==> src/rtl/fork_arb_pkg.sv <==
// Shared types and default sizing for the fork arbiter.
//   state_e    : broadcast FSM state (IDLE, BCAST)
//   DEF_WIDTH  : default packet width in bits
//   DEF_NREQ   : default requester count (legal 2..8)
//   DEF_NDEST  : default destination count (legal 2..8)
package fork_arb_pkg;

  typedef enum logic {
    IDLE  = 1'b0,
    BCAST = 1'b1
  } state_e;

  localparam int DEF_WIDTH = 4;
  localparam int DEF_NREQ  = 2;
  localparam int DEF_NDEST = 2;

endpackage

==> src/rtl/fork_arbiter_rr.sv <==
// Round-robin search, purely combinational.
//   i_req    : request vector
//   i_ptr    : index with highest priority this cycle (must be < NREQ)
//   o_gnt    : one-hot grant, zero when no request is present
//   o_gnt_id : index of the granted bit (0 when nothing is granted)
module rr_arbiter
  import fork_arb_pkg::*;
#(
  parameter  int NREQ = DEF_NREQ,
  localparam int IDW  = $clog2(NREQ)
) (
  input  logic [NREQ-1:0] i_req,
  input  logic [IDW-1:0]  i_ptr,
  output logic [NREQ-1:0] o_gnt,
  output logic [IDW-1:0]  o_gnt_id
);

  // Walk upward from i_ptr, wrapping at NREQ; the first set bit wins.
  // The wrap is done by subtraction so non-power-of-two NREQ works.
  always_comb begin
    logic           found;
    int             idx;
    logic [IDW-1:0] id;
    o_gnt    = '0;
    o_gnt_id = '0;
    found    = 1'b0;
    idx      = 0;
    id       = '0;
    for (int i = 0; i < NREQ; i++) begin
      idx = int'(i_ptr) + i;
      if (idx >= NREQ) idx = idx - NREQ;
      id = IDW'(idx);
      if (!found && i_req[id]) begin
        found    = 1'b1;
        o_gnt[id] = 1'b1;
        o_gnt_id = id;
      end
    end
  end

endmodule

==> src/rtl/fork_arbiter.sv <==
// Arbitrated fork: NREQ requesters share one broadcast path to NDEST
// destinations. One packet is in flight at a time; it is held until every
// destination has taken it exactly once.
//   i_clk, i_rst     : clock, synchronous active-high reset
//   i_req_valid      : per-requester offer
//   i_req_data       : requester k packet at [k*WIDTH +: WIDTH]
//   o_req_ready      : one-hot acceptance (combinational, IDLE only)
//   o_dest_valid     : per-destination packet available
//   o_dest_data      : broadcast packet, common to all destinations
//   i_dest_ready     : per-destination acceptance (ignored outside BCAST)
//   o_grant_id       : requester whose packet is/was last in flight
//   o_busy           : broadcast in progress
module fork_arbiter
  import fork_arb_pkg::*;
#(
  parameter  int WIDTH = DEF_WIDTH,
  parameter  int NREQ  = DEF_NREQ,
  parameter  int NDEST = DEF_NDEST,
  localparam int IDW   = $clog2(NREQ)
) (
  input  logic                  i_clk,
  input  logic                  i_rst,
  input  logic [NREQ-1:0]       i_req_valid,
  input  logic [NREQ*WIDTH-1:0] i_req_data,
  output logic [NREQ-1:0]       o_req_ready,
  output logic [NDEST-1:0]      o_dest_valid,
  output logic [WIDTH-1:0]      o_dest_data,
  input  logic [NDEST-1:0]      i_dest_ready,
  output logic [IDW-1:0]        o_grant_id,
  output logic                  o_busy
);

  state_e           r_state, w_nxt_state;
  logic [NDEST-1:0] r_pend,  w_nxt_pend, w_done;
  logic [IDW-1:0]   r_ptr,   w_nxt_ptr;
  logic [IDW-1:0]   r_gid,   w_nxt_gid;
  logic [WIDTH-1:0] r_data,  w_nxt_data;
  logic [NREQ-1:0]  w_win;
  logic [IDW-1:0]   w_win_id;
  logic [WIDTH-1:0] w_win_data;

  rr_arbiter #(.NREQ(NREQ)) u_rr (
    .i_req    (i_req_valid),
    .i_ptr    (r_ptr),
    .o_gnt    (w_win),
    .o_gnt_id (w_win_id)
  );

  assign w_win_data = i_req_data[int'(w_win_id)*WIDTH +: WIDTH];

  // Per-destination handshake; several may complete in the same cycle.
  for (genvar d = 0; d < NDEST; d++) begin : g_dst
    assign w_done[d] = r_pend[d] & i_dest_ready[d];
  end

  always_ff @(posedge i_clk) begin
    if (i_rst) begin
      r_state <= IDLE;
      r_pend  <= '0;
      r_ptr   <= '0;
      r_gid   <= '0;
      r_data  <= '0;
    end else begin
      r_state <= w_nxt_state;
      r_pend  <= w_nxt_pend;
      r_ptr   <= w_nxt_ptr;
      r_gid   <= w_nxt_gid;
      r_data  <= w_nxt_data;
    end
  end

  always_comb begin
    w_nxt_state  = r_state;
    w_nxt_pend   = r_pend;
    w_nxt_ptr    = r_ptr;
    w_nxt_gid    = r_gid;
    w_nxt_data   = r_data;
    o_req_ready  = '0;
    o_dest_valid = '0;
    o_dest_data  = '0;
    o_busy       = 1'b0;

    case (r_state)
      IDLE: begin
        if (|i_req_valid) begin
          o_req_ready = w_win;
          w_nxt_data  = w_win_data;
          w_nxt_gid   = w_win_id;
          w_nxt_ptr   = (w_win_id == IDW'(NREQ-1)) ? '0 : w_win_id + IDW'(1);
          w_nxt_pend  = '1;
          w_nxt_state = BCAST;
        end
      end
      BCAST: begin
        o_busy       = 1'b1;
        o_dest_valid = r_pend;
        o_dest_data  = r_data;
        w_nxt_pend   = r_pend & ~w_done;
        // Return to IDLE once the last destination is served; the next
        // grant is evaluated only in IDLE, so it lands a cycle later.
        if (w_nxt_pend == '0) w_nxt_state = IDLE;
      end
      default: w_nxt_state = IDLE;
    endcase

    // Reset is synchronous, so state is still live in the reset cycle;
    // mask the handshake outputs so nothing leaks while it is asserted.
    if (i_rst) begin
      o_req_ready  = '0;
      o_dest_valid = '0;
      o_dest_data  = '0;
      o_busy       = 1'b0;
    end
  end

  assign o_grant_id = r_gid;

endmodule

==> config.mk <==
export PLATFORM = asap7
export DESIGN_NAME = fork_arbiter
export DESIGN_NICKNAME = d
export VERILOG_FILES = /design/src/rtl/fork_arb_pkg.sv /design/src/rtl/fork_arbiter_rr.sv /design/src/rtl/fork_arbiter.sv
export SDC_FILE = /design/constraint.sdc
export NUM_CORES = 1
export LEC_CHECK = 0
export ABC_AREA = 1
export BUFFER_PORTS_ARGS = -buffer_cell BUFx2_ASAP7_75t_R
export CORE_MARGIN = 1.2
export CORE_UTILIZATION = 53
export CORNER = WC
export CTS_BUF_LIST = BUFx16f_ASAP7_75t_R
export DETAILED_ROUTE_END_ITERATION = 7
export HOLD_SLACK_MARGIN = 8.0
export PLACE_DENSITY = 0.95
export SLEW_MARGIN = 20
export SYNTH_ARGS = -nofsm -noshare
export SYNTH_HDL_FRONTEND = slang
export SYNTH_SLANG_ARGS = --single-unit
export TNS_END_PERCENT = 5
==> constraint.sdc <==
# times in ps, capacitances in fF
create_clock -name i_clk -period 410 [get_ports i_clk]
set_input_delay 20.5 -clock i_clk [delete_from_list [all_inputs] [get_ports i_clk]]
set_output_delay 20.5 -clock i_clk [all_outputs]
set_load 2 [all_outputs]
==> impl_metrics.prom, run 1 <==
# TYPE chip_impl_metric gauge
chip_impl_metric{name="cts_num_sinks",unit=""} 9
chip_impl_info{name="synth.top_cells.by_area",value="DFFHQNx1_ASAP7_75t_R (29%), AOI21x1_ASAP7_75t_R (12%), INVx1_ASAP7_75t_R (8.8%), AND2x2_ASAP7_75t_R (7.8%), AOI211x1_ASAP7_75t_R (7.8%)"} 1
chip_impl_metric{name="cp_data_required_time",unit="ps"} 390
chip_impl_metric{name="route.vias.total",unit=""} 697
chip_impl_info{name="synth.largest_area_cell",value="DFFHQNx1_ASAP7_75t_R"} 1
chip_impl_metric{name="gr-usage-all-layers",unit="%"} 5.87
chip_impl_metric{name="row_count",unit=""} 14
chip_impl_metric{name="wl_per_cell",unit="µm"} 1.35
chip_impl_metric{name="gp_routability_congestion",unit=""} 0.451
chip_impl_metric{name="postCtsResizedCells",unit=""} 0
chip_impl_metric{name="ys_types",unit=""} 17
chip_impl_info{name="synth_top_flop_cell",value="DFFHQNx1_ASAP7_75t_R"} 1
chip_impl_metric{name="post_synthesis_to_final_layout_area_growth",unit="%"} 34.9
chip_impl_metric{name="critical_path.max_stage_delay",unit="ps"} 81
chip_impl_metric{name="final_period_minus_worst_setup_slack",unit="ps"} 325
chip_impl_metric{name="relSlewSlack",unit="%"} 44.2
chip_impl_info{name="clock-root-buffer",value="BUFx16f_ASAP7_75t_R"} 1
chip_impl_metric{name="timing.final.setup_violations",unit=""} 0
chip_impl_info{name="rsz0062_at_grt",value="no"} 1
chip_impl_info{name="critPathLaunch",value="r_ptr$_SDFFE_PP0P_"} 1
chip_impl_metric{name="yosys_warnings",unit=""} 1
chip_impl_metric{name="post-place-ws",unit="ps"} 111
chip_impl_info{name="min_path_type",value="in -> reg"} 1
chip_impl_metric{name="fmaxAchievable",unit="MHz"} 3080
chip_impl_info{name="tritoncts",value="built"} 1
chip_impl_info{name="timing.critical_path.cells",value="NAND2x1 > AND2x2 > AND3x1 > BUFx2"} 1
chip_impl_metric{name="skew_pair_late_insertion_delay",unit="ps"} 48
chip_impl_metric{name="timing.critical_path.arrival",unit="ps"} 305
chip_impl_metric{name="share_of_the_synthesized_area_in_the_top_cell_type",unit="%"} 29.2
chip_impl_metric{name="detailedRoute.firstPassIterationCount",unit=""} 2
chip_impl_metric{name="start_util",unit="%"} 58.7
chip_impl_metric{name="max_cap_violations",unit=""} 0
chip_impl_info{name="slowest_stage",value="DFFHQNx1_ASAP7_75t_R"} 1
chip_impl_metric{name="hold-path-cell-count",unit=""} 2
chip_impl_metric{name="clock_tree.htree_level_count",unit=""} 1
chip_impl_metric{name="ff2ff_setup_slack",unit="ps"} 113
chip_impl_info{name="synth_most_common_cell",value="INVx1_ASAP7_75t_R"} 1
chip_impl_info{name="synth.cells.most_frequent",value="INVx1_ASAP7_75t_R (18), AOI21x1_ASAP7_75t_R (9), DFFHQNx1_ASAP7_75t_R (9)"} 1
chip_impl_metric{name="wirelength",unit="µm"} 175
chip_impl_metric{name="fin_tns_setup",unit="ps"} 0
chip_impl_metric{name="inserted_diodes",unit=""} 0
chip_impl_metric{name="final_layout_size_suffix_gt1_share",unit="%"} 40.2
chip_impl_info{name="status",value="finished clean"} 1
chip_impl_metric{name="reg2reg_depth",unit=""} 4
chip_impl_metric{name="clock_path_buffers",unit=""} 2
chip_impl_metric{name="final-hold-violation-count",unit=""} 0
chip_impl_metric{name="grt-ovfl-total",unit=""} 0
chip_impl_metric{name="cp_num_buf_inv",unit=""} 1
chip_impl_metric{name="die_y",unit="µm"} 6.52
chip_impl_info{name="critical_path.top_delay_family",value="simple AND/OR/NAND/NOR gates"} 1
chip_impl_metric{name="final_max_slew_viol_count",unit=""} 0
chip_impl_metric{name="synth.avg_cell_area",unit="µm²"} 0.115
chip_impl_metric{name="dieWidth",unit="µm"} 6.52
chip_impl_metric{name="hold_fix_buffers_cts",unit=""} 0
chip_impl_metric{name="min_period_over_period",unit="%"} 79.3
chip_impl_info{name="r2r-end",value="r_data[3]$_SDFFE_PP0P_"} 1
chip_impl_metric{name="synthArstFlopShare",unit="%"} 0
chip_impl_metric{name="seq_area_frac_synth",unit="%"} 29.2
chip_impl_metric{name="syn-num-nets",unit=""} 92
chip_impl_metric{name="first_global_vias",unit=""} 718
chip_impl_metric{name="post-place-cells",unit=""} 126
chip_impl_info{name="launching_element_type_of_the_critical_path",value="register"} 1
chip_impl_metric{name="synth_cells",unit=""} 78
chip_impl_metric{name="first_pass_grt_wire_length",unit="µm"} 306
chip_impl_metric{name="m4_wirelength",unit="µm"} 18
chip_impl_info{name="whs_endpoint",value="r_pend[0]$_SDFFE_PP0P_"} 1
chip_impl_metric{name="ir_drop",unit="V"} 0.00284
chip_impl_metric{name="cts.repair_timing.setup_buffer_count",unit=""} 0
chip_impl_metric{name="net_count_of_the_finished_layout",unit=""} 117
chip_impl_metric{name="ant_nets",unit=""} 0
chip_impl_metric{name="pwr_density_cell",unit="nW/µm²"} 7720
chip_impl_metric{name="syn-cell-area",unit="µm²"} 8.98
chip_impl_metric{name="tightest_slew",unit="ps"} 179
chip_impl_info{name="critPathKind",value="reg -> out"} 1
chip_impl_metric{name="post_drt_via_cell_ratio",unit=""} 5.36
chip_impl_metric{name="fin_skew",unit="ps"} 1.08
chip_impl_metric{name="timing.critical_path.fanout_max",unit=""} 5
chip_impl_metric{name="first_iter_violations",unit=""} 8
chip_impl_info{name="worstHoldStart",value="i_rst"} 1
chip_impl_metric{name="fillers",unit=""} 70
chip_impl_metric{name="fp.dieArea",unit="µm²"} 42.5
chip_impl_info{name="r2r_start",value="r_state$_SDFF_PP0_"} 1
chip_impl_metric{name="core",unit="µm²"} 15.3
chip_impl_metric{name="finish.cell_count_without_fillers",unit=""} 130
chip_impl_metric{name="leakage",unit="nW"} 148
chip_impl_metric{name="hpwl",unit="µm"} 144
chip_impl_metric{name="largest_net_degree_at_the_start_of_global_routing",unit=""} 11
chip_impl_metric{name="layout_setup_ws",unit="ps"} 84.9
chip_impl_metric{name="clkSlewWorstSetupHoldPaths",unit="ps"} 11
chip_impl_metric{name="cts_made_buffers",unit=""} 3
chip_impl_info{name="worst_setup_path_end_kind",value="output port"} 1
chip_impl_metric{name="io_buffer_count",unit=""} 23
chip_impl_metric{name="crit_cells",unit=""} 4
chip_impl_metric{name="io-pin-count",unit=""} 24
chip_impl_metric{name="route.detailed.drc",unit=""} 0
chip_impl_metric{name="synth-seq-cells",unit=""} 9
chip_impl_metric{name="wirelength_m2",unit="µm"} 58
chip_impl_metric{name="m3_length",unit="µm"} 80
-- area by class of cell --
type	count	area (µm²)	area share (%)
repair buffers	24	1.75	14.4
clock buffers	3	0.962	7.94
inverters	19	0.889	7.34
multi-input cells	46	5.03	41.5
clock inverters	1	0.0437	0.361
well taps	28	0.816	6.74
flip-flops and latches	9	2.62	21.7
-- state kept, by name, indices dropped and copies added, names as in the netlist --
register / count
r_pend: 2
r_data: 4
o_grant_id: 1
r_state: 1
r_ptr: 1
-- power breakdown --
group	internal, mW	switching (mW)
logic	0.00752	0.0106
registers	0.0237	0.00132
clock network	0.0397	0.0104
total	0.0709	0.0224
-- worst max path at each step --
stage,end
after floorplan,r_data[0]$_SDFFE_PP0P_
after detailed placement,r_data[3]$_SDFFE_PP0P_
after global routing,o_req_ready[1]
after global placement,r_data[3]$_SDFFE_PP0P_
final,o_req_ready[1]
after CTS,o_req_ready[1]
-- cells by family after synthesis --
kind of cell           count (synthesis)  synth area share (%)
AOI/OAI and AO/OA                     26                  35.9
DFF                                    9                  29.2
buffers and inverters                 23                  14.8
and+or+nand+nor                       20                  20.1
-- per-layer routing --
metal / vias up / share of wire [%] / track usage (%)
M7: - / 0 / 0
M6: 0 / 0 / 0
M5: 0 / 9.7 / 4.72
M4: 17 / 10 / 2.60
M3: 46 / 46 / 10.7
M2: 342 / 33 / 11.1
M1: 292 / - / -
-- metrics by stage --
step | utilization, % | hold slack [ps] | total power [mW] | cell area [µm²]
2_1_floorplan | - | 40.2 | 0.0400 | 8.98
3_3_place_gp | 72.6 | 62.7 | 0.0433 | 11.1
3_5_place_dp | 72.6 | 64.2 | 0.0437 | 11.1
4_1_cts | 79.1 | 12.7 | 0.0939 | 12.1
5_1_grt | 79.1 | 13.8 | 0.0962 | 12.1
6_report | 79.1 | 12.3 | 0.0935 | 12.1
-- layout by cell type, fill, tap and decap left out, types with 4 or more instances in the layout --
| cell type | count |
|---|---|
| DFFHQNx1_ASAP7_75t_R | 9 |
| OAI21x1_ASAP7_75t_R | 6 |
| AOI211x1_ASAP7_75t_R | 4 |
| NAND2x1_ASAP7_75t_R | 6 |
| INVx1_ASAP7_75t_R | 19 |
| AOI21x1_ASAP7_75t_R | 9 |
| AND2x2_ASAP7_75t_R | 8 |
| BUFx2_ASAP7_75t_R | 24 |
No activity file was read; power rests on OpenSTA's default activity.
==> run 2: changes to the inputs <==
Settings changed: CORE_UTILIZATION 53 to 49, PLACE_DENSITY 0.95 to 0.89.
Clock period 410 ps to 300 ps, I/O delays scaled along.
==> run 2 against run 1 <==
Sequential share of layout area decreased by 1.1 points. Core utilization decreased by 4.3 points. Clock power increased by 39%. Critical path type unchanged. Highest routed layer unchanged.
==> impl_metrics.prom, run 2 (synthesis results as in run 1) <==
# TYPE chip_impl_metric gauge
chip_impl_info{name="slowest_stage",value="DFFHQNx1_ASAP7_75t_R"} 1
chip_impl_metric{name="grt-ovfl-total",unit=""} 0
chip_impl_metric{name="timing.critical_path.arrival",unit="ps"} 275
chip_impl_metric{name="clock_tree.htree_level_count",unit=""} 1
chip_impl_info{name="top_regs",value="r_data (4), r_pend (2)"} 1
chip_impl_metric{name="max_cap_violations",unit=""} 0
chip_impl_info{name="clock-root-buffer",value="BUFx16f_ASAP7_75t_R"} 1
chip_impl_info{name="worst_setup_path_end_kind",value="output port"} 1
chip_impl_metric{name="largest_net_degree_at_the_start_of_global_routing",unit=""} 9
chip_impl_metric{name="dieWidth",unit="µm"} 6.68
chip_impl_metric{name="wl_per_cell",unit="µm"} 1.26
chip_impl_metric{name="fin_util",unit="%"} 74.9
chip_impl_info{name="tritoncts",value="built"} 1
chip_impl_metric{name="first_pass_grt_wire_length",unit="µm"} 307
chip_impl_metric{name="ff2ff_setup_slack",unit="ps"} 33
chip_impl_metric{name="clock_path_buffers",unit=""} 2
chip_impl_info{name="final_cell_mix",value="BUFx2_ASAP7_75t_R (30), INVx1_ASAP7_75t_R (18), AOI21x1_ASAP7_75t_R (9), DFFHQNx1_ASAP7_75t_R (9), AND2x2_ASAP7_75t_R (8)"} 1
chip_impl_metric{name="leakage",unit="nW"} 157
chip_impl_info{name="commonest_non_fill_non_tap_cell_in_the_layout",value="BUFx2_ASAP7_75t_R"} 1
chip_impl_metric{name="post_drt_via_cell_ratio",unit=""} 5.12
chip_impl_metric{name="timing.critical_path.fanout_max",unit=""} 3
chip_impl_metric{name="inserted_diodes",unit=""} 0
chip_impl_metric{name="final_period_minus_worst_setup_slack",unit="ps"} 290
chip_impl_metric{name="first_iter_violations",unit=""} 10
chip_impl_metric{name="gp_routability_congestion",unit=""} 0.452
chip_impl_metric{name="net_count_of_the_finished_layout",unit=""} 124
chip_impl_metric{name="fp.dieArea",unit="µm²"} 44.6
chip_impl_metric{name="totalPowerFinal",unit="mW"} 0.131
chip_impl_metric{name="cts_made_buffers",unit=""} 3
chip_impl_metric{name="reg2reg_depth",unit=""} 5
chip_impl_metric{name="critical_path.max_stage_delay",unit="ps"} 87
chip_impl_metric{name="final_max_slew_viol_count",unit=""} 0
chip_impl_metric{name="route.vias.total",unit=""} 711
chip_impl_metric{name="row_count",unit=""} 15
chip_impl_info{name="min_path_type",value="in -> reg"} 1
chip_impl_metric{name="final-hold-violation-count",unit=""} 0
chip_impl_metric{name="cp_data_required_time",unit="ps"} 285
chip_impl_metric{name="detailedRoute.firstPassIterationCount",unit=""} 2
chip_impl_metric{name="skew_pair_late_insertion_delay",unit="ps"} 48
chip_impl_metric{name="first_global_vias",unit=""} 753
chip_impl_metric{name="hold_slack",unit="ps"} 11.1
chip_impl_metric{name="start_util",unit="%"} 52.6
chip_impl_metric{name="wirelength",unit="µm"} 175
chip_impl_metric{name="pwr_density_cell",unit="nW/µm²"} 10300
chip_impl_info{name="r2r_start",value="r_ptr$_SDFFE_PP0P_"} 1
chip_impl_metric{name="finish.cell_count_without_fillers",unit=""} 139
chip_impl_metric{name="post-place-ws",unit="ps"} 38.1
chip_impl_metric{name="largest_reg_flops",unit=""} 4
chip_impl_metric{name="ir_drop",unit="V"} 0.00398
chip_impl_metric{name="relSlewSlack",unit="%"} 69.1
chip_impl_info{name="critPathLaunch",value="r_ptr$_SDFFE_PP0P_"} 1
chip_impl_metric{name="post_synthesis_to_final_layout_area_growth",unit="%"} 42.2
chip_impl_metric{name="io_buffer_count",unit=""} 23
chip_impl_info{name="critPathKind",value="reg -> out"} 1
chip_impl_info{name="critPathCapture",value="o_req_ready[1]"} 1
chip_impl_info{name="timing.critical_path.cells",value="NAND2x1 > AND2x2 > AND3x1 > BUFx2"} 1
chip_impl_metric{name="route.detailed.drc",unit=""} 0
chip_impl_metric{name="cts_num_sinks",unit=""} 9
chip_impl_metric{name="hold-path-cell-count",unit=""} 3
chip_impl_metric{name="fillers",unit=""} 102
chip_impl_metric{name="hpwl",unit="µm"} 143
chip_impl_metric{name="core",unit="µm²"} 17.1
chip_impl_metric{name="min_period_over_period",unit="%"} 96.8
chip_impl_metric{name="layout_setup_ws",unit="ps"} 9.55
chip_impl_info{name="launching_element_type_of_the_critical_path",value="register"} 1
chip_impl_metric{name="clkSlewWorstSetupHoldPaths",unit="ps"} 12
chip_impl_info{name="largest_register",value="r_data"} 1
chip_impl_metric{name="post-place-cells",unit=""} 131
chip_impl_metric{name="final_layout_size_suffix_gt1_share",unit="%"} 45.9
chip_impl_metric{name="fmaxAchievable",unit="MHz"} 3440
chip_impl_metric{name="gr-usage-all-layers",unit="%"} 5.75
chip_impl_metric{name="die_y",unit="µm"} 6.68
chip_impl_metric{name="timing.final.setup_violations",unit=""} 0
chip_impl_metric{name="ant_nets",unit=""} 0
chip_impl_info{name="r2r-end",value="r_data[2]$_SDFFE_PP0P_"} 1
chip_impl_metric{name="io-pin-count",unit=""} 24
chip_impl_info{name="status",value="finished clean"} 1
chip_impl_metric{name="tightest_slew",unit="ps"} 99.0
chip_impl_metric{name="fin_skew",unit="ps"} 1.33
## run 2: changes by cell type in the layout (fill, tap and decap cells not counted)
cell / change
BUFx2_ASAP7_75t_R: +6
INVx2_ASAP7_75t_R: +1
BUFx3_ASAP7_75t_R: +1
INVx1_ASAP7_75t_R: -1
NOR2x1_ASAP7_75t_R: -1
NOR2x2_ASAP7_75t_R: +1
## run 2: layout make-up
cell class | count | area, µm² | area share (%)
Multi-Input combinational cell | 46 | 5.09 | 39.8
Sequential cell | 9 | 2.62 | 20.5
Timing Repair Buffer | 31 | 2.27 | 17.8
Clock buffer | 3 | 0.962 | 7.53
Inverter | 19 | 0.889 | 6.96
Tap cell | 30 | 0.875 | 6.85
Clock inverter | 1 | 0.0583 | 0.457
## run 2: worst min-delay path by stage
| stage | slack, ps | end | startpoint |
|---|---|---|---|
| after CTS | 11 | r_pend[0]$_SDFFE_PP0P_ | i_dest_ready[0] |
| after detailed placement | 57 | r_pend[0]$_SDFFE_PP0P_ | i_rst |
| after global placement | 56 | r_pend[0]$_SDFFE_PP0P_ | i_rst |
| final | 11 | r_pend[0]$_SDFFE_PP0P_ | i_dest_ready[0] |
| after global routing | 14 | r_pend[0]$_SDFFE_PP0P_ | i_dest_ready[0] |
| after floorplan | 35 | r_pend[0]$_SDFFE_PP0P_ | i_dest_ready[0] |
## run 2: where the power goes
group	total [mW]	leakage, nW	internal, mW	switching, mW
sequential	0.0340	25.5	0.0323	0.00159
combinational	0.0276	110	0.0120	0.0155
clock	0.0696	21.9	0.0545	0.0151
total	0.131	157	0.0989	0.0321
## run 2: per-layer routing
metal	global-route usage [%]	vias up	wire length (µm)	part of all wire, %
M6	0	0	0	0
M5	4.39	0	19	11
M2	10.4	344	54	31
M1	-	306	-	-
M7	0	-	0	0
M4	3.01	17	18	10
M3	10.7	44	83	47
## run 2: worst max-delay path: cells and delay by family, from the launching register on
family                 cells  cell delay [ps]
buffers and inverters      1               32
flip-flops                 1               87
AND/OR/NAND/NOR            3              108
## run 2: repair_timing
item	in CTS	in global routing
resized for setup	2	0
setup buffers	1	2
endpoints found under the setup margin	7	6
pin swaps	0	2
hold buffers	1	0
hold endpoints to repair	1	0
## run 2: per-stage QoR
stage | setup TNS, ps | cell area [µm²]
2_1_floorplan | 0 | 8.98
3_3_place_gp | 0 | 11.4
3_5_place_dp | 0 | 11.4
4_1_cts | 0 | 12.6
5_1_grt | -1.82 | 12.8
6_report | 0 | 12.8
